The PDK used here is ASAP7 with modified .lib files: the timing, capacitance and power values were changed, while the .lef, .gds and wire RC files are unchanged. All results below are for the modified .lib, and differ from what the original PDK gives.

`config.mk`:
```
export PLATFORM = asap7
export DESIGN_NAME = uart_rx_flat
export DESIGN_NICKNAME = d
export VERILOG_FILES = /design/src/rtl/uart_rx_if.sv /design/src/rtl/uart_rx.sv /design/src/flat_wrapper.sv
export SDC_FILE = /design/constraint.sdc
export NUM_CORES = 1
export LEC_CHECK = 0
export ABC_AREA = 1
export ABC_CLOCK_PERIOD_IN_PS = 550
export BC_NLDM_LIB_FILES = /design/modified/asap7sc7p5t_AO_RVT_FF_nldm_211120.lib /design/modified/asap7sc7p5t_INVBUF_RVT_FF_nldm_220122.lib /design/modified/asap7sc7p5t_OA_RVT_FF_nldm_211120.lib /design/modified/asap7sc7p5t_SIMPLE_RVT_FF_nldm_211120.lib /design/modified/asap7sc7p5t_SEQ_RVT_FF_nldm_220123.lib
export BUFFER_PORTS_ARGS = -buffer_cell BUFx2_ASAP7_75t_R
export CAP_MARGIN = 5
export CELL_PAD_IN_SITES_DETAIL_PLACEMENT = 1
export CELL_PAD_IN_SITES_GLOBAL_PLACEMENT = 1
export CORE_ASPECT_RATIO = 1.25
export CORE_MARGIN = 1.5
export CORE_UTILIZATION = 50
export CORNER = BC
export DETAILED_ROUTE_END_ITERATION = 7
export GPL_TIMING_DRIVEN = 0
export PLACE_DENSITY = 0.91
export SLEW_MARGIN = 20
export SYNTH_ARGS = -nofsm -noshare
export SYNTH_HDL_FRONTEND = slang
export SYNTH_SLANG_ARGS = --single-unit
```
`constraint.sdc`:
```
# times in ps, capacitances in fF
create_clock -name clk_i -period 550 [get_ports clk_i]
set_clock_uncertainty 10 [all_clocks]
set_input_delay 55 -clock clk_i [delete_from_list [all_inputs] [get_ports clk_i]]
set_output_delay 55 -clock clk_i [all_outputs]
set_load 3 [all_outputs]
```
`src/rtl/uart_rx_if.sv`:
```
// Consumer-side handshake bundle of the UART receiver: holding register,
// status flags and the ready back-pressure.
interface uart_rx_if #(
  parameter int DataBits = 8
) ();
  logic [DataBits-1:0] rx_data_o;
  logic                rx_valid_o;
  logic                rx_ready_i;
  logic                frame_err_o;
  logic                parity_err_o;
  logic                overrun_o;

  modport slave (
    output rx_data_o, rx_valid_o, frame_err_o, parity_err_o, overrun_o,
    input  rx_ready_i
  );

  modport master (
    input  rx_data_o, rx_valid_o, frame_err_o, parity_err_o, overrun_o,
    output rx_ready_i
  );
endinterface

```
`src/rtl/uart_rx.sv`:
```
// Oversampling UART receiver: mid-bit sampling of 5-8 bit frames with
// optional parity, delivered through a valid/ready holding register.
module uart_rx #(
  parameter int OverSampleRate = 16,
  parameter int DataBits       = 8
) (
  input  logic       clk_i,
  input  logic       rst_ni,
  input  logic       baud_tick_i,
  input  logic       rx_i,
  input  logic       parity_en_i,
  input  logic       parity_odd_i,
  output logic       rx_busy_o,
  uart_rx_if.slave   rx_bus
);

  localparam int TickW = $clog2(OverSampleRate);
  localparam int BitW  = $clog2(DataBits + 1);
  localparam logic [TickW-1:0] MidTick  = TickW'(OverSampleRate / 2 - 1);
  localparam logic [TickW-1:0] LastTick = TickW'(OverSampleRate - 1);
  localparam logic [BitW-1:0]  LastBit  = BitW'(DataBits - 1);

  typedef enum logic [2:0] {
    S_IDLE, S_START, S_DATA, S_PARITY, S_STOP
  } state_e;

  state_e              r_state, w_next_state;
  logic                r_rx_meta, r_rxs;
  logic [TickW-1:0]    r_tick_cnt;
  logic [BitW-1:0]     r_bit_cnt;
  logic [DataBits-1:0] r_shift;
  logic                r_par_en, r_par_odd, r_par_err;
  logic [DataBits-1:0] r_data;
  logic                r_valid, r_frame_err, r_parity_err, r_overrun;

  logic w_at_mid, w_at_end;
  logic w_tick_clr, w_start, w_shift, w_par_sample, w_complete;

  assign w_at_mid = baud_tick_i && (r_tick_cnt == MidTick);
  assign w_at_end = baud_tick_i && (r_tick_cnt == LastTick);

  // NOTE: every always_comb output gets a default first so no path can infer a latch.
  always_comb begin
    w_next_state = r_state;
    w_tick_clr   = 1'b0;
    w_start      = 1'b0;
    w_shift      = 1'b0;
    w_par_sample = 1'b0;
    w_complete   = 1'b0;
    unique case (r_state)
      S_IDLE: begin
        w_tick_clr = 1'b1;
        if (baud_tick_i && !r_rxs) begin
          w_start      = 1'b1;
          w_next_state = S_START;
        end
      end
      S_START: if (w_at_mid) begin
        w_tick_clr   = 1'b1;
        w_next_state = r_rxs ? S_IDLE : S_DATA;
      end
      S_DATA: if (w_at_end) begin
        w_tick_clr = 1'b1;
        w_shift    = 1'b1;
        if (r_bit_cnt == LastBit) w_next_state = r_par_en ? S_PARITY : S_STOP;
      end
      S_PARITY: if (w_at_end) begin
        w_tick_clr   = 1'b1;
        w_par_sample = 1'b1;
        w_next_state = S_STOP;
      end
      S_STOP: if (w_at_end) begin
        w_tick_clr   = 1'b1;
        w_complete   = 1'b1;
        w_next_state = S_IDLE;
      end
      default: w_next_state = S_IDLE;
    endcase
  end

  // NOTE: sequential state uses non-blocking assignments so all flops update together.
  always_ff @(posedge clk_i or negedge rst_ni) begin
    if (!rst_ni) begin
      r_rx_meta <= 1'b1;
      r_rxs     <= 1'b1;
      r_state   <= S_IDLE;
    end else begin
      r_rx_meta <= rx_i;
      r_rxs     <= r_rx_meta;
      r_state   <= w_next_state;
    end
  end

  always_ff @(posedge clk_i or negedge rst_ni) begin
    if (!rst_ni) begin
      r_tick_cnt <= '0;
      r_bit_cnt  <= '0;
      r_shift    <= '0;
      r_par_en   <= 1'b0;
      r_par_odd  <= 1'b0;
      r_par_err  <= 1'b0;
    end else begin
      if (w_tick_clr)       r_tick_cnt <= '0;
      else if (baud_tick_i) r_tick_cnt <= r_tick_cnt + TickW'(1);

      if (r_state == S_START) r_bit_cnt <= '0;
      else if (w_shift)       r_bit_cnt <= r_bit_cnt + BitW'(1);

      // LSB arrives first, so each new bit enters at the top and walks down.
      if (w_shift) r_shift <= {r_rxs, r_shift[DataBits-1:1]};

      if (w_start) begin
        r_par_en  <= parity_en_i;
        r_par_odd <= parity_odd_i;
        r_par_err <= 1'b0;
      end else if (w_par_sample) begin
        r_par_err <= ((^r_shift) ^ r_rxs) != r_par_odd;
      end
    end
  end

  always_ff @(posedge clk_i or negedge rst_ni) begin
    if (!rst_ni) begin
      r_data       <= '0;
      r_valid      <= 1'b0;
      r_frame_err  <= 1'b0;
      r_parity_err <= 1'b0;
      r_overrun    <= 1'b0;
    end else begin
      r_overrun <= 1'b0;
      if (w_complete) begin
        // A consumer taking the old byte this very cycle frees the slot.
        if (!r_valid || rx_bus.rx_ready_i) begin
          r_data       <= r_shift;
          r_frame_err  <= !r_rxs;
          r_parity_err <= r_par_en && r_par_err;
          r_valid      <= 1'b1;
        end else begin
          r_overrun <= 1'b1;
        end
      end else if (r_valid && rx_bus.rx_ready_i) begin
        r_valid <= 1'b0;
      end
    end
  end

  assign rx_busy_o           = (r_state != S_IDLE);
  assign rx_bus.rx_data_o    = r_data;
  assign rx_bus.rx_valid_o   = r_valid;
  assign rx_bus.frame_err_o  = r_frame_err;
  assign rx_bus.parity_err_o = r_parity_err;
  assign rx_bus.overrun_o    = r_overrun;

endmodule

```
`src/flat_wrapper.sv`:
```
// flat-port wrapper written by rule: the top's interface ports become plain ports
module uart_rx_flat 
#(
  parameter int OverSampleRate = 16,
  parameter int DataBits       = 8
)
  (clk_i, rst_ni, baud_tick_i, rx_i, parity_en_i, parity_odd_i, rx_busy_o, rx_bus_rx_data_o, rx_bus_rx_valid_o, rx_bus_frame_err_o, rx_bus_parity_err_o, rx_bus_overrun_o, rx_bus_rx_ready_i);
  uart_rx_if #(.DataBits(DataBits)) rx_bus_i ();
  input  logic clk_i;
  input  logic rst_ni;
  input  logic baud_tick_i;
  input  logic rx_i;
  input  logic parity_en_i;
  input  logic parity_odd_i;
  output logic rx_busy_o;
  output wire logic [$bits(rx_bus_i.rx_data_o)-1:0] rx_bus_rx_data_o;
  output wire logic [$bits(rx_bus_i.rx_valid_o)-1:0] rx_bus_rx_valid_o;
  output wire logic [$bits(rx_bus_i.frame_err_o)-1:0] rx_bus_frame_err_o;
  output wire logic [$bits(rx_bus_i.parity_err_o)-1:0] rx_bus_parity_err_o;
  output wire logic [$bits(rx_bus_i.overrun_o)-1:0] rx_bus_overrun_o;
  input wire logic [$bits(rx_bus_i.rx_ready_i)-1:0] rx_bus_rx_ready_i;
  assign rx_bus_rx_data_o = rx_bus_i.rx_data_o;
  assign rx_bus_rx_valid_o = rx_bus_i.rx_valid_o;
  assign rx_bus_frame_err_o = rx_bus_i.frame_err_o;
  assign rx_bus_parity_err_o = rx_bus_i.parity_err_o;
  assign rx_bus_overrun_o = rx_bus_i.overrun_o;
  assign rx_bus_i.rx_ready_i = rx_bus_rx_ready_i;
  uart_rx #(.OverSampleRate(OverSampleRate), .DataBits(DataBits)) u_core (.clk_i(clk_i), .rst_ni(rst_ni), .baud_tick_i(baud_tick_i), .rx_i(rx_i), .parity_en_i(parity_en_i), .parity_odd_i(parity_odd_i), .rx_busy_o(rx_busy_o), .rx_bus(rx_bus_i));
endmodule
```
`asap7_excerpts/config.mk`:
```
# Excerpt of asap7/config.mk
# A value set with ?= is a default, which the design's own settings replace.
export DONT_USE_CELLS          = *x1p*_ASAP7* *xp*_ASAP7*
export DONT_USE_CELLS          += SDF* ICG*
export IO_PLACER_H             ?= M4
export IO_PLACER_V             ?= M5
export MIN_ROUTING_LAYER       ?= M2
export MIN_CLK_ROUTING_LAYER   ?= M4
export MAX_ROUTING_LAYER       ?= M7
```
`asap7_excerpts/tech.lef`:
```
# Excerpt of asap7/lef/asap7_tech_1x_201209.lef
LAYER M1
  TYPE ROUTING ;
  DIRECTION VERTICAL ;
  PITCH 0.036 ;
  WIDTH 0.018 ;
END M1
LAYER M2
  TYPE ROUTING ;
  DIRECTION HORIZONTAL ;
  WIDTH 0.018 ;
  PITCH 0.045 0.036 ;
END M2
LAYER M3
  TYPE ROUTING ;
  DIRECTION VERTICAL ;
  PITCH 0.036 ;
  WIDTH 0.018 ;
END M3
LAYER M4
  TYPE ROUTING ;
  DIRECTION HORIZONTAL ;
  PITCH 0.048 ;
  WIDTH 0.024 ;
END M4
LAYER M5
  TYPE ROUTING ;
  DIRECTION VERTICAL ;
  PITCH 0.048 ;
  WIDTH 0.024 ;
END M5
LAYER M6
  TYPE ROUTING ;
  DIRECTION HORIZONTAL ;
  PITCH 0.064 ;
  WIDTH 0.032 ;
END M6
LAYER M7
  TYPE ROUTING ;
  DIRECTION VERTICAL ;
  PITCH 0.064 ;
  WIDTH 0.032 ;
  TYPE ROUTING ;
  DIRECTION VERTICAL ;
END M7
# Excerpt of asap7/lef/asap7sc7p5t_28_R_1x_220121a.lef
SITE asap7sc7p5t
  CLASS CORE ;
  SIZE 0.054 BY 0.270 ;
END asap7sc7p5t
```
`asap7_excerpts/setRC.tcl`:
```
# Excerpt of asap7/setRC.tcl
# kohm/um and fF/um, for estimates until the routed wires are extracted.
set_layer_rc -layer M2 -resistance 4.62311E-02 -capacitance 1.84542E-01
set_layer_rc -layer M3 -resistance 3.63251E-02 -capacitance 1.53955E-01
set_layer_rc -layer M4 -resistance 2.03083E-02 -capacitance 1.89434E-01
set_layer_rc -layer M5 -resistance 1.93005E-02 -capacitance 1.71593E-01
set_layer_rc -layer M6 -resistance 1.18619E-02 -capacitance 1.76146E-01
set_layer_rc -layer M7 -resistance 1.25311E-02 -capacitance 1.47030E-01
set_wire_rc -signal -resistance 3.23151E-02 -capacitance 1.73323E-01
set_wire_rc -clock -resistance 5.13971E-02 -capacitance 1.44549E-01
```
`asap7_excerpts/modified/cells.lib`:
```
/* modified .lib: these are not the original PDK's values */
/* An excerpt, not the whole library; the values are the modified ones that the flow read. It holds,
   for a selection of cell families, the type with the most instances after synthesis of run 1. Some
   cells of the worst setup path after synthesis of run 1 are included. Delay tables are given for
   some arcs of that path, cut to the rows and columns near its slews and loads. Of an arc's
   conditions, only those that set its delay on the path are kept. Further tables are examples, with
   their first few index points only. All files have the units and conditions of the first. Other
   cells, attributes and tables are omitted. */
/* /design/modified/asap7sc7p5t_AO_RVT_FF_nldm_211120.lib (modified) */
library (asap7sc7p5t_AO_RVT_FF_nldm_211120) {
  delay_model : table_lookup;
  capacitive_load_unit (1,ff);
  leakage_power_unit : "1pW";
  time_unit : "1ps";
  voltage_unit : "1V";
  input_threshold_pct_fall : 50;
  input_threshold_pct_rise : 50;
  nom_voltage : 0.77;
  output_threshold_pct_fall : 50;
  output_threshold_pct_rise : 50;
  slew_lower_threshold_pct_fall : 10;
  slew_lower_threshold_pct_rise : 10;
  slew_upper_threshold_pct_fall : 90;
  slew_upper_threshold_pct_rise : 90;
  lu_table_template (delay_template_7x7_x1) {
    variable_1 : input_net_transition;
    variable_2 : total_output_net_capacitance;
  }
  power_lut_template (power_template_7x7_x1) {
    variable_1 : input_transition_time;
    variable_2 : total_output_net_capacitance;
  }
  cell (AO21x2_ASAP7_75t_R) {
    area : 0.10206;
    pin (Y) {
      direction : output;
      function : "(A1 * A2) + (B)";
      max_capacitance : 92.16;
      timing () {
        related_pin : "B";
        timing_sense : positive_unate;
        timing_type : combinational;
        when : "(!A1 * !A2)";
        cell_rise (delay_template_7x7_x1) {
          index_1 ("10, 20");
          index_2 ("1.44, 2.88, 5.76");
          values ( \
            "16.1228, 18.7741, 23.6646", \
            "19.3628, 22.0002, 26.8877" \
          );
        }
      }
    }
    pin (A1) {
      direction : input;
      capacitance : 0.489512;
    }
    pin (A2) {
      direction : input;
      capacitance : 0.502091;
    }
    pin (B) {
      direction : input;
      capacitance : 0.502291;
    }
  }
  cell (AOI21x1_ASAP7_75t_R) {
    area : 0.11664;
    leakage_power () {
      value : 70.2896;
    }
    pin (Y) {
      direction : output;
      function : "(!A1 * !B) + (!A2 * !B)";
      max_capacitance : 23.04;
      internal_power () {
        related_pin : "B";
        when : "(!A1 * !A2)";
        rise_power (power_template_7x7_x1) {
          index_1 ("5, 10, 20");
          index_2 ("0.36, 0.72, 1.44");
          values ( \
            "0.298816, 0.303215, 0.307788", \
            "0.293787, 0.296228, 0.300534", \
            "0.297693, 0.298566, 0.300133" \
          );
        }
      }
    }
    pin (A1) {
      direction : input;
      capacitance : 0.979434;
    }
    pin (A2) {
      direction : input;
      capacitance : 0.860918;
    }
    pin (B) {
      direction : input;
      capacitance : 0.98088;
    }
  }
}
/* /design/modified/asap7sc7p5t_INVBUF_RVT_FF_nldm_220122.lib (modified) */
library (asap7sc7p5t_INVBUF_RVT_FF_nldm_211120) {
  lu_table_template (delay_template_7x7_x1) {
    variable_1 : input_net_transition;
    variable_2 : total_output_net_capacitance;
  }
  cell (BUFx6f_ASAP7_75t_R) {
    area : 0.1458;
    leakage_power () {
      value : 166.995;
    }
    pin (Y) {
      direction : output;
      function : "A";
      max_capacitance : 184.32;
      timing () {
        related_pin : "A";
        timing_sense : positive_unate;
        timing_type : combinational;
        cell_fall (delay_template_7x7_x1) {
          index_1 ("20, 40");
          index_2 ("2.88, 5.76");
          values ( \
            "20.5508, 22.6059", \
            "26.0684, 28.2375" \
          );
        }
      }
    }
    pin (A) {
      direction : input;
      capacitance : 1.09319;
    }
  }
  cell (INVx1_ASAP7_75t_R) {
    area : 0.04374;
    leakage_power () {
      value : 31.9639;
    }
    pin (Y) {
      direction : output;
      function : "!A";
      max_capacitance : 46.08;
    }
    pin (A) {
      direction : input;
      capacitance : 0.567484;
    }
  }
  cell (INVx3_ASAP7_75t_R) {
    area : 0.0729;
    pin (Y) {
      direction : output;
      function : "!A";
      max_capacitance : 92.16;
      timing () {
        related_pin : "A";
        timing_sense : negative_unate;
        timing_type : combinational;
        cell_rise (delay_template_7x7_x1) {
          index_1 ("10, 20, 40");
          index_2 ("2.88, 5.76");
          values ( \
            "8.83757, 12.1431", \
            "11.5543, 15.8904", \
            "15.4464, 21.2813" \
          );
        }
      }
    }
    pin (A) {
      direction : input;
      capacitance : 1.62634;
    }
  }
}
/* /design/modified/asap7sc7p5t_OA_RVT_FF_nldm_211120.lib (modified) */
library (asap7sc7p5t_OA_RVT_FF_nldm_211120) {
  lu_table_template (delay_template_7x7_x1) {
    variable_1 : input_net_transition;
    variable_2 : total_output_net_capacitance;
  }
  cell (OA21x2_ASAP7_75t_R) {
    area : 0.10206;
    leakage_power () {
      value : 66.3001;
    }
    pin (Y) {
      direction : output;
      function : "(A1 * B) + (A2 * B)";
      max_capacitance : 92.16;
      timing () {
        related_pin : "A1";
        timing_sense : positive_unate;
        timing_type : combinational;
        cell_rise (delay_template_7x7_x1) {
          index_1 ("5, 10");
          index_2 ("1.44, 2.88");
          values ( \
            "22.2499, 25.85", \
            "24.329, 27.9298" \
          );
        }
      }
    }
    pin (A1) {
      direction : input;
      capacitance : 0.581256;
    }
    pin (A2) {
      direction : input;
      capacitance : 0.609581;
    }
    pin (B) {
      direction : input;
      capacitance : 0.598142;
    }
  }
}
/* /design/modified/asap7sc7p5t_SIMPLE_RVT_FF_nldm_211120.lib (modified) */
library (asap7sc7p5t_SIMPLE_RVT_FF_nldm_250407) {
  lu_table_template (delay_template_7x7) {
    variable_1 : input_net_transition;
    variable_2 : total_output_net_capacitance;
  }
  power_lut_template (power_template_7x7) {
    variable_1 : input_transition_time;
    variable_2 : total_output_net_capacitance;
  }
  cell (AND2x2_ASAP7_75t_R) {
    area : 0.08748;
    cell_leakage_power : 63.0588;
    leakage_power () {
      value : 63.0588;
    }
    pin (Y) {
      direction : output;
      function : "(A * B)";
      max_capacitance : 92.16;
      timing () {
        related_pin : "A";
        timing_sense : positive_unate;
        timing_type : combinational;
        cell_rise (delay_template_7x7) {
          index_1 ("5, 10, 20");
          index_2 ("1.44, 2.88, 5.76");
          values ( \
            "28.1468, 32.9664, 41.2802", \
            "30.0255, 34.8405, 43.1434", \
            "33.3784, 38.2189, 46.5464" \
          );
        }
      }
    }
    pin (A) {
      direction : input;
      capacitance : 0.446766;
    }
    pin (B) {
      direction : input;
      capacitance : 0.455839;
    }
  }
  cell (NAND2x1_ASAP7_75t_R) {
    area : 0.08748;
    cell_leakage_power : 70.1019;
    leakage_power () {
      value : 70.1019;
    }
    pin (Y) {
      direction : output;
      function : "(!A) + (!B)";
      max_capacitance : 46.08;
      timing () {
        related_pin : "A";
        timing_sense : negative_unate;
        timing_type : combinational;
        cell_rise (delay_template_7x7) {
          index_1 ("5, 10, 20");
          index_2 ("0.72, 1.44, 2.88");
          values ( \
            "14.1915, 17.8557, 24.9782", \
            "17.191, 20.877, 28.048", \
            "22.4986, 26.8843, 34.3381" \
          );
        }
      }
    }
    pin (A) {
      direction : input;
      capacitance : 1.01424;
    }
    pin (B) {
      direction : input;
      capacitance : 1.01572;
    }
  }
  cell (NOR2x1_ASAP7_75t_R) {
    area : 0.08748;
    cell_leakage_power : 43.1205;
    leakage_power () {
      value : 43.1205;
    }
    pin (Y) {
      direction : output;
      function : "(!A * !B)";
      max_capacitance : 46.08;
      timing () {
        related_pin : "B";
        timing_sense : negative_unate;
        timing_type : combinational;
        cell_rise (delay_template_7x7) {
          index_1 ("10, 20");
          index_2 ("0.72, 1.44, 2.88");
          values ( \
            "7.8653, 10.0902, 14.1729", \
            "9.75706, 12.7357, 17.5142" \
          );
        }
      }
      internal_power () {
        related_pin : "B";
        rise_power (power_template_7x7) {
          index_1 ("5, 10, 20");
          index_2 ("0.72, 1.44, 2.88");
          values ( \
            "0.769266, 0.787043, 0.801342", \
            "0.7495, 0.764243, 0.783672", \
            "0.746007, 0.753488, 0.765879" \
          );
        }
      }
    }
    pin (A) {
      direction : input;
      capacitance : 0.860658;
    }
    pin (B) {
      direction : input;
      capacitance : 0.87231;
    }
  }
  cell (TIEHIx1_ASAP7_75t_R) {
    area : 0.04374;
    cell_leakage_power : 0.726471;
    leakage_power () {
      value : 0.726471;
    }
    pin (H) {
      direction : output;
      function : "1";
    }
  }
  cell (XOR2x2_ASAP7_75t_R) {
    area : 0.16038;
    cell_leakage_power : 97.7864;
    leakage_power () {
      value : 97.7864;
    }
    pin (Y) {
      direction : output;
      function : "(A * !B) + (!A * B)";
      max_capacitance : 92.16;
      timing () {
        related_pin : "A";
        timing_sense : non_unate;
        timing_type : combinational;
        cell_rise (delay_template_7x7) {
          index_1 ("5, 10, 20");
          index_2 ("1.44, 2.88");
          values ( \
            "46.003, 51.1515", \
            "48.9251, 54.0819", \
            "54.0072, 59.1683" \
          );
        }
      }
    }
    pin (A) {
      direction : input;
      capacitance : 0.746869;
    }
    pin (B) {
      direction : input;
      capacitance : 0.811305;
    }
  }
}
/* /design/modified/asap7sc7p5t_SEQ_RVT_FF_nldm_220123.lib (modified) */
library (asap7sc7p5t_SEQ_RVT_FF_nldm_220123) {
  lu_table_template (delay_template_7x7) {
    variable_1 : input_net_transition;
    variable_2 : total_output_net_capacitance;
  }
  power_lut_template (passive_power_template_7x1) {
    variable_1 : input_transition_time;
  }
  cell (DFFASRHQNx1_ASAP7_75t_R) {
    area : 0.37908;
    leakage_power () {
      value : 141.097;
    }
    pin (QN) {
      direction : output;
      function : "IQN";
      max_capacitance : 46.08;
      timing () {
        related_pin : "CLK";
        timing_sense : non_unate;
        timing_type : rising_edge;
        cell_rise (delay_template_7x7) {
          index_1 ("5, 10, 20");
          index_2 ("2.88, 5.76");
          values ( \
            "78.2561, 94.6119", \
            "80.8384, 97.1909", \
            "85.4145, 101.772" \
          );
        }
      }
    }
    pin (CLK) {
      direction : input;
      capacitance : 0.357238;
      internal_power () {
        when : "(!D * !RESETN * !SETN * !QN)";
        rise_power (passive_power_template_7x1) {
          index_1 ("5, 10");
          values ( \
            "0.331155, 0.326363" \
          );
        }
      }
    }
    pin (D) {
      direction : input;
      capacitance : 0.442635;
    }
    pin (RESETN) {
      direction : input;
      capacitance : 0.570065;
    }
    pin (SETN) {
      direction : input;
      capacitance : 0.826767;
    }
    ff (IQN,IQNN) {
      clear : "!SETN";
      clocked_on : "CLK";
      next_state : "!D";
      preset : "!RESETN";
    }
  }
}
```
Results with the modified .lib:
Word-level counts from Yosys, hierarchy flattened
Index checks and enable logic that the tools add are counted.
{ "word_totals": {"register_bits": 36, "inputBits": 7, "out_inout_bits": 13, "word_cells": 79} }
{ "op_classes": {"addsub": 2, "n_eq_ne": 15, "muxes": 28, "n_bitwise": 1, "n_reduce_logical": 19} }
{ "ops": {"columns": ["op", "n"], "rows": [
  ["2-to-1 mux 3 bit", 7],
  ["2-to-1 mux 4 bit", 4],
  ["one-hot mux 3 bit (5 select lines)", 1],
  ["2-to-1 mux 1 bit", 14],
  ["!= test 2 x 1 -> 1 bit (second input constant)", 6],
  ["adder 4 x 1 -> 4 bit (second input constant)", 2],
  ["== test 4 x 3 -> 1 bit (second input constant)", 2],
  ["nonzero test 2 bit", 4],
  ["XOR reduction 8 bit", 1],
  ["== test 3 x 2 -> 1 bit (second input constant)", 2],
  ["AND reduction 6 bit", 1],
  ["logical AND 1 bit", 5],
  ["== test 4 bit (second input constant)", 1],
  ["AND reduction 2 bit", 2],
  ["== test 3 x 1 -> 1 bit (second input constant)", 1],
  ["== test 3 bit (second input constant)", 1],
  ["zero test 3 bit", 1],
  ["one-hot mux 1 bit (3 select lines)", 1],
  ["nonzero test 3 bit", 1],
  ["OR reduction 3 bit", 1],
  ["zero test 1 bit", 2],
  ["2-to-1 mux 2 bit", 1],
  ["!= test 2 bit (second input constant)", 1],
  ["logical OR 1 bit", 1],
  ["2 further kinds", 2]
]} }

Logic depth before layout (Yosys ltp)
Gate-level depths: netlist of run 1.
{ "logic_depth": {"ltp_word": 6, "mapped_depth": 12, "mapped_depth_nobuf": 12} }

Worst setup path before layout of run 1
No wires, ideal clock.
{ "synth_path": {"path_kind": "register -> register", "start": "register u_core.r_tick_cnt[0]", "end": "register u_core.r_shift[3]", "setup_ps": 24.9, "arrival_ps": 230.3, "required_ps": 515.1, "slack_ps": 284.8, "path_stages_with_launch": 11, "path_buffers": 1, "period_less_slack_ps": 265.2, "path_cell_list": "DFFASRHQNx1 NOR2x2 INVx3 NOR2x2 INVx3 NOR3x2 INVx4 NOR2x2 BUFx6f NOR2x1 AO21x2"} }
{ "synth_via": {"elab_chain_len": 4} }
{ "synth_rtl": {"columns": ["item", "line_no", "text"], "rows": [
  ["start: declaration", "uart_rx.sv:29", "logic [TickW-1:0] r_tick_cnt;"],
  ["start signal: assignment", "uart_rx.sv:104", "else if (baud_tick_i) r_tick_cnt <= r_tick_cnt + TickW'(1);"],
  ["== test 4 bit", "uart_rx.sv:40", "assign w_at_end = baud_tick_i && (r_tick_cnt == LastTick);"],
  ["logical AND 1 bit", "uart_rx.sv:40", null],
  ["2-to-1 mux 1 bit", "uart_rx.sv:62", "S_DATA: if (w_at_end) begin"],
  ["2-to-1 mux 1 bit", "uart_rx.sv:50", "unique case (r_state)"],
  ["end signal: assignment", "uart_rx.sv:110", "if (w_shift) r_shift <= {r_rxs, r_shift[DataBits-1:1]};"],
  ["end: declaration", "uart_rx.sv:31", "logic [DataBits-1:0] r_shift;"]
]} }
Every way passes these cells.
A chain may end at the register's enable or synchronous reset.

Worst setup path after layout of run 1
{ "layout_path": {"start": "register u_core.r_state[1]", "end": "output port rx_busy_o"} }
{ "layout_via": {"elab_chain_len": 1} }
{ "layout_rtl": {"columns": ["item", "line_no", "text"], "rows": [
  ["start: declaration", "uart_rx.sv:27", "state_e r_state, w_next_state;"],
  ["start signal: assignment", "uart_rx.sv:90", "r_state <= w_next_state;"],
  ["nonzero test 3 bit", "uart_rx.sv:147", "assign rx_busy_o = (r_state != S_IDLE);"],
  ["end: declaration", "flat_wrapper.sv:15", "output logic rx_busy_o;"]
]} }
Every way passes these cells.

Cells and area after synthesis of run 1, for the excerpt's cell types
{ "synth_cell_usage": {"columns": ["cell_type", "n", "total_area_um2"], "rows": [
  ["NOR2x1", 70, 6.124],
  ["INVx1", 49, 2.143],
  ["DFFASRHQNx1", 36, 13.647],
  ["AOI21x1", 20, 2.333],
  ["AO21x2", 8, 0.816],
  ["OA21x2", 4, 0.408],
  ["AND2x2", 3, 0.262],
  ["NAND2x1", 3, 0.262],
  ["INVx3", 3, 0.219],
  ["BUFx6f", 2, 0.292],
  ["XOR2x2", 1, 0.160],
  ["TIEHIx1", 1, 0.044],
  ["other types (11)", 50, 6.532],
  ["total", 250, 33.242]
]} }

Slew, load and delay along the worst setup path after synthesis of run 1
No wires, ideal clock.
{ "synth_path_start": {"path_kind": "register -> register", "launch_clk_at_ps": 0.0} }
{ "synth_arcs": {"columns": ["cell_type", "pins", "edges", "input_slew_ps", "fanout", "load_cap_fF", "cell_delay_ps"], "rows": [
  ["DFFASRHQNx1", "CLK to QN", "rise to rise", 0.0, 4, 3.62, 79.9],
  ["NOR2x2", "A to Y", "rise to fall", 53.5, 1, 1.63, 16.7],
  ["INVx3", "A to Y", "fall to rise", 18.5, 3, 3.20, 11.6],
  ["NOR2x2", "B to Y", "rise to fall", 14.0, 1, 1.63, 8.8],
  ["INVx3", "A to Y", "fall to rise", 16.2, 3, 4.00, 12.1],
  ["NOR3x2", "A to Y", "rise to fall", 14.9, 6, 6.91, 17.9],
  ["INVx4", "A to Y", "fall to rise", 35.4, 3, 3.16, 13.2],
  ["NOR2x2", "B to Y", "rise to fall", 15.8, 10, 10.18, 21.1],
  ["BUFx6f", "A to Y", "fall to fall", 33.2, 10, 5.76, 26.3],
  ["NOR2x1", "B to Y", "fall to rise", 11.5, 1, 0.50, 7.4],
  ["AO21x2", "B to Y", "rise to rise", 13.1, 1, 0.44, 15.3]
]} }
{ "synth_path_end": {"arrival_ps": 230.3, "required_ps": 515.1, "slack_ps": 284.8} }

Results with the modified .lib:
==> results.sh, run 1 <==
export IMPL_status="finished, final reports clean"
export IMPL_grt_pass1_wl_um=921
export IMPL_antenna_left=0
export IMPL_peakVddDrop_uv=1658
export IMPL_cts_buffers=5
export IMPL_crit_path_top_delay_cell="DFFASRHQNx1"
export IMPL_start_util=0.5156
export IMPL_powerDensity_nw_per_um2=9452
export IMPL_avgViaCountPerCell=5.246
export IMPL_multi_input_area_um2=16.02
export IMPL_design_core_area_um2=64.47
export IMPL_grt_pass1_vias=2098
export IMPL_clock_sinks=36
export IMPL_ys_seq_area_frac=0.4105
export IMPL_die_h_um=12.12
export IMPL_worstPathMaxFanout=5
export IMPL_cp_endpoint="rx_busy_o"
export IMPL_wl_um=535
export IMPL_hp_class="input pin to flop"
export IMPL_path_clk_slew_ps=26
export IMPL_rows=33
export IMPL_cap_violations=0
export IMPL_r2r_end="u_core.r_shift[3]$_DFFE_PN0P_"
export IMPL_finalNetCount=322
export IMPL_drt_pre_antenna_iters=4
export IMPL_reg2reg_slack_ps=262
export IMPL_yosysTopAreaCellShare=0.4105
export IMPL_start_kind="flop"
export IMPL_syn_inst=250
export IMPL_reg2regPathDepth=10
export IMPL_clkLatencyLatePin_ps=45
export IMPL_rsz0062_at_grt="false"
export IMPL_die_area_um2=124.7
export IMPL_clk_path_buf_depth=2
export IMPL_drt_iter0_markers=27
export IMPL_arrival_ps=253
export IMPL_grt_overflow=0
export IMPL_finalSetupTns_ps=0
export IMPL_fin_crit_sh=0.5790
export IMPL_ios=20
export IMPL_crit_chain="NAND2x2, NOR2x2, INVx1, BUFx2"
export IMPL_ys_warn_count=1
export IMPL_tightest_slew_ps=111.6
export IMPL_grt_max_degree=37
export IMPL_r2r_start="u_core.r_tick_cnt[0]$_DFFE_PN0P_"
export IMPL_syn2layout_area_growth_pct=17.94
export IMPL_end_kind="primary output"
export IMPL_worst_setup_path_type="flop to primary output"
export IMPL_finalHoldViolations=0
export IMPL_drcViolationCount=0
export IMPL_vias=2004
export IMPL_hpwl_um=431.7
export IMPL_cts_root_buf="BUFx2"
export IMPL_yosys_top_cells_count="NOR2x1 (70), INVx1 (49), DFFASRHQNx1 (36)"
export IMPL_fin_util=0.6081
export IMPL_period_needed_ps=318.5
export IMPL_p_leak_nw=15.80
export IMPL_avgSynthCellArea_um2=0.1330
export IMPL_diodes=0
export IMPL_ys_types=23
export IMPL_crit_required_ps=485
export IMPL_ys_seq_elements=36
export IMPL_yosysMostFrequentCell="NOR2x1"
export IMPL_die_w_um=10.29
export IMPL_yosys_area_top_type="DFFASRHQNx1"
export IMPL_drive_gt1_frac=0.2658
export IMPL_post_drt_wl_per_cell_um=1.401
export IMPL_async_flop_share=1.000
export IMPL_synth_area_um2=33.24
export IMPL_cp_num_buf_inv=2
export IMPL_synth_area_leaders="DFFASRHQNx1 (41%), NOR2x1 (18%), NOR2x2 (7.9%)"
export IMPL_startpoint="u_core.r_state[1]$_DFFE_PN0P_"
export IMPL_slew_headroom=0.6512
export IMPL_htree_levels=2
export IMPL_critPathTopFamily="flip-flops"
export IMPL_critPathMaxStageDelay_ps=101
export IMPL_grt_util_all_layers=0.05615
export IMPL_ys_flop_type="DFFASRHQNx1"
export IMPL_register_area_um2=13.65
export IMPL_nFillCells=497
export IMPL_path_depth=4
export IMPL_cts_tree="built"
export IMPL_portBuffers=19
export IMPL_fmax_mhz=3140
export IMPL_setup_viol=0
export IMPL_gp_congestion=0.5194
export IMPL_final_max_slew_viol_count=0
==> layer usage <==
layer	track usage	wire [µm]	vias to the layer above
M7	0	0	-
M6	0	0	0
M5	0.01900	15	0
M4	0.01648	21	13
M3	0.1328	306	41
M2	0.1015	192	1121
M1	-	-	829
==> registers in the layout (all words and copies together) (netlist names) <==
signal	flops
u_core.r_rx_meta	1
u_core.rx_bus.overrun_o	1
u_core.r_bit_cnt	4
u_core.r_shift	8
u_core.rx_bus.rx_data_o	8
u_core.r_par_odd	1
u_core.rx_bus.parity_err_o	1
u_core.r_rxs	1
u_core.rx_bus.frame_err_o	1
u_core.r_par_err	1
u_core.rx_bus.rx_valid_o	1
u_core.r_state	3
u_core.r_par_en	1
u_core.r_tick_cnt	4
==> cells by family after synthesis <==
kind of cell              count (synthesis)  share of synthesized area
and+or+nand+nor                         108                     0.3474
AOI/OAI and AO/OA                        39                     0.1298
other                                     1                   0.001316
xor gates and xnor gates                  1                   0.004825
DFF                                      36                     0.4105
buffers and inverters                    65                     0.1061
==> area by class of cell <==
| type | instances | share of cell area |
|---|---|---|
| multi-input cells | 148 | 0.4087 |
| plain buffers | 3 | 0.01413 |
| inverters | 62 | 0.07586 |
| flip-flops and latches | 36 | 0.3481 |
| repair buffers | 23 | 0.04277 |
| well taps | 66 | 0.04909 |
| clock buffers | 8 | 0.02120 |
| tie cells | 36 | 0.04016 |
==> what timing repair did <==
action | 4_1_cts | 5_1_grt
hold buffers | 2 | 2
resized for setup | 0 | 0
setup buffers | 0 | 0
endpoints found under the hold margin | 35 | 2
==> worst min path at each step <==
stage,start,endpoint,slack [ps],cells past startpoint
global placement,u_core.r_rx_meta$_DFF_PN1_,u_core.r_rxs$_DFF_PN1_,40,1
global route,parity_odd_i,u_core.r_par_odd$_DFFE_PN0P_,1,2
CTS,rx_i,u_core.r_rx_meta$_DFF_PN1_,1,2
finish,parity_odd_i,u_core.r_par_odd$_DFFE_PN0P_,5,2
detailed placement,u_core.r_rx_meta$_DFF_PN1_,u_core.r_rxs$_DFF_PN1_,41,1
floorplan,rst_ni,u_core.r_rx_meta$_DFF_PN1_,1,0
==> power breakdown <==
part           switching, mW  total (mW)  leakage, nW  internal, mW
clock                 0.0275      0.0532        0.404        0.0257
combinational          0.105       0.190         12.5        0.0853
sequential            0.0231       0.127         2.92         0.104
total                  0.156       0.371         15.8         0.215
==> placed cells by master (no fill, tap or decap) <==
master	n
AND3x1	1
INVx1	49
AO21x1	5
BUFx8	1
DFFASRHQNx1	36
INVx2	9
NOR2x2	18
BUFx2	28
INVx3	3
AOI21x1	20
AOI22x1	1
BUFx12f	1
AO21x2	8
TIEHIx1	36
AOI211x1	1
NOR2x1	70
NOR3x2	1
BUFx6f	4
NAND2x2	2
NAND2x1	3
INVx4	1
AND2x2	3
XOR2x2	1
OA21x2	4
NOR3x1	10
==> stage by stage <==
stage | instances | total power, mW | hold slack [ps] | cell area [µm²] | setup slack [ps]
floorplan | 285 | 0.2964 | 1.412 | 34.77 | 284.9
global placement | 370 | 0.3159 | 39.90 | 38.08 | 270.3
detailed placement | 370 | 0.3207 | 41.18 | 38.08 | 267.9
CTS | 380 | 0.3733 | 1.283 | 39.06 | 229.3
global route | 382 | 0.3870 | 0.9773 | 39.21 | 219.9
finish | 382 | 0.3706 | 4.545 | 39.21 | 231.5
==> worst register-to-register path: cells and delay by family, from the launching register on <==
kind,cells,stage delay (ps)
flops,1,94
simple gates,5,79
buf+inv,4,71
compound gates,1,16
No activity file was read; power rests on OpenSTA's default activity.
==> run 2, diff against run 1 <==
Settings changed: ABC_CLOCK_PERIOD_IN_PS 550 to 305, CORE_UTILIZATION 50 to 48, PLACE_DENSITY 0.91 to 0.88.
Clock period 550 ps to 305 ps, I/O delays scaled along.
Results with the modified .lib:
==> results.sh, run 2 (synthesized netlist as in run 1, its figures left out) <==
export IMPL_grt_pass1_wl_um=938
export IMPL_grt_max_degree=35
export IMPL_gp_congestion=0.5222
export IMPL_worst_setup_path_type="flop to primary output"
export IMPL_grt_overflow=0
export IMPL_final_cell_mix="NOR2x1 (70), INVx1 (49), BUFx2 (38)"
export IMPL_crit_required_ps=265
export IMPL_finalHoldViolations=0
export IMPL_critPathMaxStageDelay_ps=99
export IMPL_htree_levels=2
export IMPL_setup_viol=0
export IMPL_drt_pre_antenna_iters=4
export IMPL_dp_slack_ps=18.42
export IMPL_grt_pass1_vias=2135
export IMPL_crit_path_top_delay_cell="DFFASRHQNx1"
export IMPL_fmax_mhz=3449
export IMPL_die_area_um2=128.5
export IMPL_worstPathMaxFanout=5
export IMPL_m3_length_um=308
export IMPL_final_setup_worst_slack_ps=15.09
export IMPL_drcViolationCount=0
export IMPL_powerDensity_nw_per_um2=16560
export IMPL_cts_resized=0
export IMPL_finalNetCount=332
export IMPL_grt_util_all_layers=0.05632
export IMPL_drive_gt1_frac=0.2862
export IMPL_cts_setup_buffers=0
export IMPL_avgViaCountPerCell=5.196
export IMPL_register_area_um2=13.65
export IMPL_path_depth=4
export IMPL_hpwl_um=432.2
export IMPL_rows=34
export IMPL_reg2regPathDepth=10
export IMPL_end_kind="primary output"
export IMPL_slew_headroom=0.6729
export IMPL_path_clk_slew_ps=24
export IMPL_start_kind="flop"
export IMPL_route_m4_wl_um=34
export IMPL_crit_chain="NAND2x2, NOR2x2, INVx1, BUFx2"
export IMPL_cp_num_buf_inv=2
export IMPL_design_core_area_um2=67.91
export IMPL_multi_input_area_um2=16.02
export IMPL_finalSetupTns_ps=0
export IMPL_worst_hold_path_num_cells=4
export IMPL_critPathTopFamily="flip-flops"
export IMPL_syn2layout_area_growth_pct=19.96
export IMPL_fin_crit_sh=0.9505
export IMPL_tightest_slew_ps=104.7
export IMPL_cts_buffers=5
export IMPL_wl_um=542
export IMPL_p_leak_nw=16.01
export IMPL_post_drt_wl_per_cell_um=1.379
export IMPL_ios=20
export IMPL_hold_ws_ps=3.428
export IMPL_clock_sinks=36
export IMPL_status="finished, final reports clean"
export IMPL_hp_class="input pin to flop"
export IMPL_period_needed_ps=289.9
export IMPL_clk_path_buf_depth=2
export IMPL_drt_iter0_markers=21
export IMPL_rsz0062_at_grt="false"
export IMPL_wl_m2_um=185
export IMPL_die_w_um=10.44
export IMPL_power_total_mw=0.6604
export IMPL_stdcell_area_um2=39.88
export IMPL_antenna_left=0
export IMPL_post_dp_cell_area_um2=38.14
export IMPL_cap_violations=0
export IMPL_nFillCells=528
export IMPL_peakVddDrop_uv=3788
export IMPL_cts_tree="built"
export IMPL_final_max_slew_viol_count=0
export IMPL_cts_root_buf="BUFx2"
export IMPL_clkLatencyLatePin_ps=44
export IMPL_die_h_um=12.30
export IMPL_vias=2042
export IMPL_start_util=0.4895
export IMPL_portBuffers=19
export IMPL_final_common_cell="NOR2x1"
export IMPL_arrival_ps=249
export IMPL_diodes=0
run 2: cell types whose count changed in the layout (fill, tap and decap cells not counted), sizes merged:
cell	change
BUF	+9
run 2: where the power goes:
part / leakage (nW) / switching, mW / internal (mW) / total (mW)
sequential: 2.92 / 0.0417 / 0.187 / 0.229
clock: 0.334 / 0.0452 / 0.0400 / 0.0852
combinational: 12.8 / 0.191 / 0.156 / 0.346
total: 16.0 / 0.277 / 0.383 / 0.660
run 2: final cells by class:
cell class | count | area share
Sequential cell | 36 | 0.3422
Timing Repair Buffer | 33 | 0.06033
Tie cell | 36 | 0.03949
Buffer | 3 | 0.01389
Tap cell | 68 | 0.04973
Inverter | 62 | 0.07459
Multi-Input combinational cell | 148 | 0.4018
Clock buffer | 7 | 0.01792
run 2: worst min-delay path: stages:
cell	delay, ps
BUFx2	13
BUFx2	19
AOI21x1	10
NOR2x1	8
run 2: repair_timing:
action                                  CTS  global route
hold buffers                             14             0
hold endpoints to repair                 40             0
endpoints found under the setup margin    0             0
run 2: path summary, 6_finish.rpt:
check                                                 startpoint                                to  slack, ps
worst max-delay path               u_core.r_state[1]$_DFFE_PN0P_                         rx_busy_o         15
worst min-delay path                                 baud_tick_i  u_core.r_tick_cnt[0]$_DFFE_PN0P_          3
worst max register to register  u_core.r_tick_cnt[0]$_DFFE_PN0P_     u_core.r_shift[3]$_DFFE_PN0P_         17
worst min register to register        u_core.r_rx_meta$_DFF_PN1_            u_core.r_rxs$_DFF_PN1_         39
max in group asynchronous                                 rst_ni   u_core.r_bit_cnt[3]$_DFFE_PN0P_        223
min in group asynchronous                                 rst_ni            u_core.r_rxs$_DFF_PN1_         11
run 2: routing by layer:
metal | global-route usage | vias to the layer above | share of wire
M1 | - | 848 | -
M2 | 0.1011 | 1128 | 0.34
M3 | 0.1348 | 51 | 0.57
M4 | 0.01685 | 15 | 0.063
M5 | 0.01768 | 0 | 0.028
M6 | 0 | 0 | 0
M7 | 0 | - | 0
run 2: per-stage QoR:
| stage | instances | util |
|---|---|---|
| detailed placement | 372 | 0.5616 |
| CTS | 393 | 0.5872 |
| global route | 393 | 0.5872 |
| global placement | 372 | 0.5616 |
| floorplan | 285 | - |
| finish | 393 | 0.5872 |
==> run 3, diff against run 2 <==
Settings changed: CTS_BUF_LIST set to BUFx16f_ASAP7_75t_R.
Results with the modified .lib:
==> results.sh, run 3 (synthesized netlist as in run 1, its figures left out) <==
export IMPL_avgViaCountPerCell=5.229
export IMPL_r2r_start="u_core.r_tick_cnt[0]$_DFFE_PN0P_"
export IMPL_drt_iter0_markers=3
export IMPL_m3_length_um=313
export IMPL_portBuffers=19
export IMPL_grt_pass1_wl_um=921
export IMPL_arrival_ps=292
export IMPL_r2r_end="u_core.r_shift[3]$_DFFE_PN0P_"
export IMPL_rsz0062_at_grt="false"
export IMPL_status="finished, violations left"
export IMPL_worst_setup_path_type="flop to flop"
export IMPL_cts_setup_buffers=0
export IMPL_nFillCells=523
export IMPL_reg2reg_slack_ps=18
export IMPL_worstPathMaxFanout=10
export IMPL_ios=20
export IMPL_period_needed_ps=286.7
export IMPL_clkLatencyLatePin_ps=37
export IMPL_final_cell_mix="NOR2x1 (70), INVx1 (51), DFFASRHQNx1 (36), TIEHIx1 (36), BUFx2 (24)"
export IMPL_finalSetupTns_ps=0
export IMPL_p_clk_frac=0.232
export IMPL_fin_crit_sh=0.9401
export IMPL_grt_util_all_layers=0.05500
export IMPL_grt_overflow=0
export IMPL_register_area_um2=13.65
export IMPL_grt_max_degree=37
export IMPL_wl_um=533
export IMPL_multi_input_area_um2=16.02
export IMPL_end_kind="flop"
export IMPL_peakVddDrop_uv=4458
export IMPL_gp_congestion=0.5222
export IMPL_sw_frac_of_total=0.3856
export IMPL_cts_tree="built"
export IMPL_setup_viol=0
export IMPL_drive_gt1_frac=0.2595
export IMPL_clock_sinks=36
export IMPL_combPwrFrac=0.460
export IMPL_wl_m2_um=178
export IMPL_rows=34
export IMPL_start_kind="flop"
export IMPL_violations="negative hold slack"
export IMPL_power_frac_seq=0.308
export IMPL_cap_violations=0
export IMPL_powerDensity_nw_per_um2=18650
export IMPL_design_core_area_um2=67.91
export IMPL_slew_headroom=0.6429
export IMPL_tightest_slew_ps=114.3
export IMPL_intPower_mw=0.4606
export IMPL_syn2layout_area_growth_pct=20.92
export IMPL_cp_endpoint="u_core.r_shift[3]$_DFFE_PN0P_"
export IMPL_p_leak_nw=16.50
export IMPL_cts_buffers=5
export IMPL_clk_path_buf_depth=2
export IMPL_finalNetCount=323
export IMPL_crit_required_ps=310
export IMPL_post_drt_wl_per_cell_um=1.388
export IMPL_cts_root_buf="BUFx16f"
export IMPL_fmax_mhz=3487
export IMPL_htree_levels=2
export IMPL_hpwl_um=432.2
export IMPL_start_util=0.4895
export IMPL_antenna_left=0
export IMPL_diodes=0
export IMPL_path_clk_slew_ps=8
export IMPL_grt_pass1_vias=2124
export IMPL_reg2regPathDepth=10
export IMPL_hp_class="input pin to async pin"
export IMPL_final_max_slew_viol_count=0
export IMPL_vias=2008
export IMPL_post_dp_cell_area_um2=38.14
export IMPL_startpoint="u_core.r_tick_cnt[0]$_DFFE_PN0P_"
export IMPL_hold_ws_ps=-0.6432
export IMPL_final_common_cell="NOR2x1"
export IMPL_die_area_um2=128.5
export IMPL_drcViolationCount=0
export IMPL_die_h_um=12.30
export IMPL_net_switching_power_mw=0.2891
export IMPL_route_m4_wl_um=29
export IMPL_finalHoldViolations=4
export IMPL_drt_pre_antenna_iters=2
export IMPL_die_w_um=10.44
export IMPL_stdcell_area_um2=40.20
[run 3: cell type report]
| cell class | count | area share |
|---|---|---|
| Buffer | 3 | 0.01378 |
| Clock buffer | 5 | 0.03990 |
| Clock inverter | 2 | 0.002176 |
| Inverter | 62 | 0.07399 |
| Multi-Input combinational cell | 148 | 0.3986 |
| Sequential cell | 36 | 0.3395 |
| Tap cell | 68 | 0.04933 |
| Tie cell | 36 | 0.03917 |
| Timing Repair Buffer | 24 | 0.04353 |
[run 3: what timing repair did]
item / CTS / global route
hold buffers: 5 / 0
hold endpoints to repair: 37 / 0
gates resized for setup: 0 / 0
[run 3: critical path, stage by stage, from the launching register on]
cell         delay, ps
DFFASRHQNx1         89
NOR2x2              18
INVx3               12
NOR2x2               9
INVx3               12
NOR3x2              19
INVx4               14
NOR2x2              23
BUFx6f              29
NOR2x1               8
AO21x2              16
[run 3: stage by stage]
stage	instances	util	power (mW)	setup slack [ps]
2_1_floorplan	285	-	0.5346	39.85
3_3_place_gp	372	0.5616	0.5689	25.51
3_5_place_dp	372	0.5616	0.5789	18.42
4_1_cts	384	0.5919	0.7569	16.12
5_1_grt	384	0.5919	0.7806	9.564
6_report	384	0.5919	0.7498	18.26
[run 3: worst min path at each step]
stage	slack, ps	cells after the start	to	startpoint
finish	-0.6	2	u_core.rx_bus.rx_valid_o$_DFFE_PN0P_	rst_ni
global route	0.7	3	u_core.r_tick_cnt[0]$_DFFE_PN0P_	baud_tick_i
CTS	0.4	3	u_core.r_tick_cnt[0]$_DFFE_PN0P_	baud_tick_i
detailed placement	18	1	u_core.r_rx_meta$_DFF_PN1_	rx_i
global placement	18	1	u_core.r_rx_meta$_DFF_PN1_	rx_i
floorplan	-23	0	u_core.r_rx_meta$_DFF_PN1_	rst_ni
[run 3: power by group through the flow]
| stage | Clock, mW | Combinational [mW] | Sequential [mW] |
|---|---|---|---|
| 2_1_floorplan | 0 | 0.306 | 0.228 |
| 3_3_place_gp | 0 | 0.336 | 0.233 |
| 3_5_place_dp | 0 | 0.345 | 0.234 |
| 4_1_cts | 0.176 | 0.348 | 0.232 |
| 5_1_grt | 0.180 | 0.366 | 0.234 |
| 6_report | 0.174 | 0.345 | 0.231 |
[run 3: metal layers]
metal  part of all wire  up-vias  track usage
M7                    0        -            0
M5                0.023        0      0.01608
M6                    0        0            0
M2                 0.33     1118      0.09375
M1                    -      830            -
M4                0.054       11      0.01778
M3                 0.59       49       0.1357
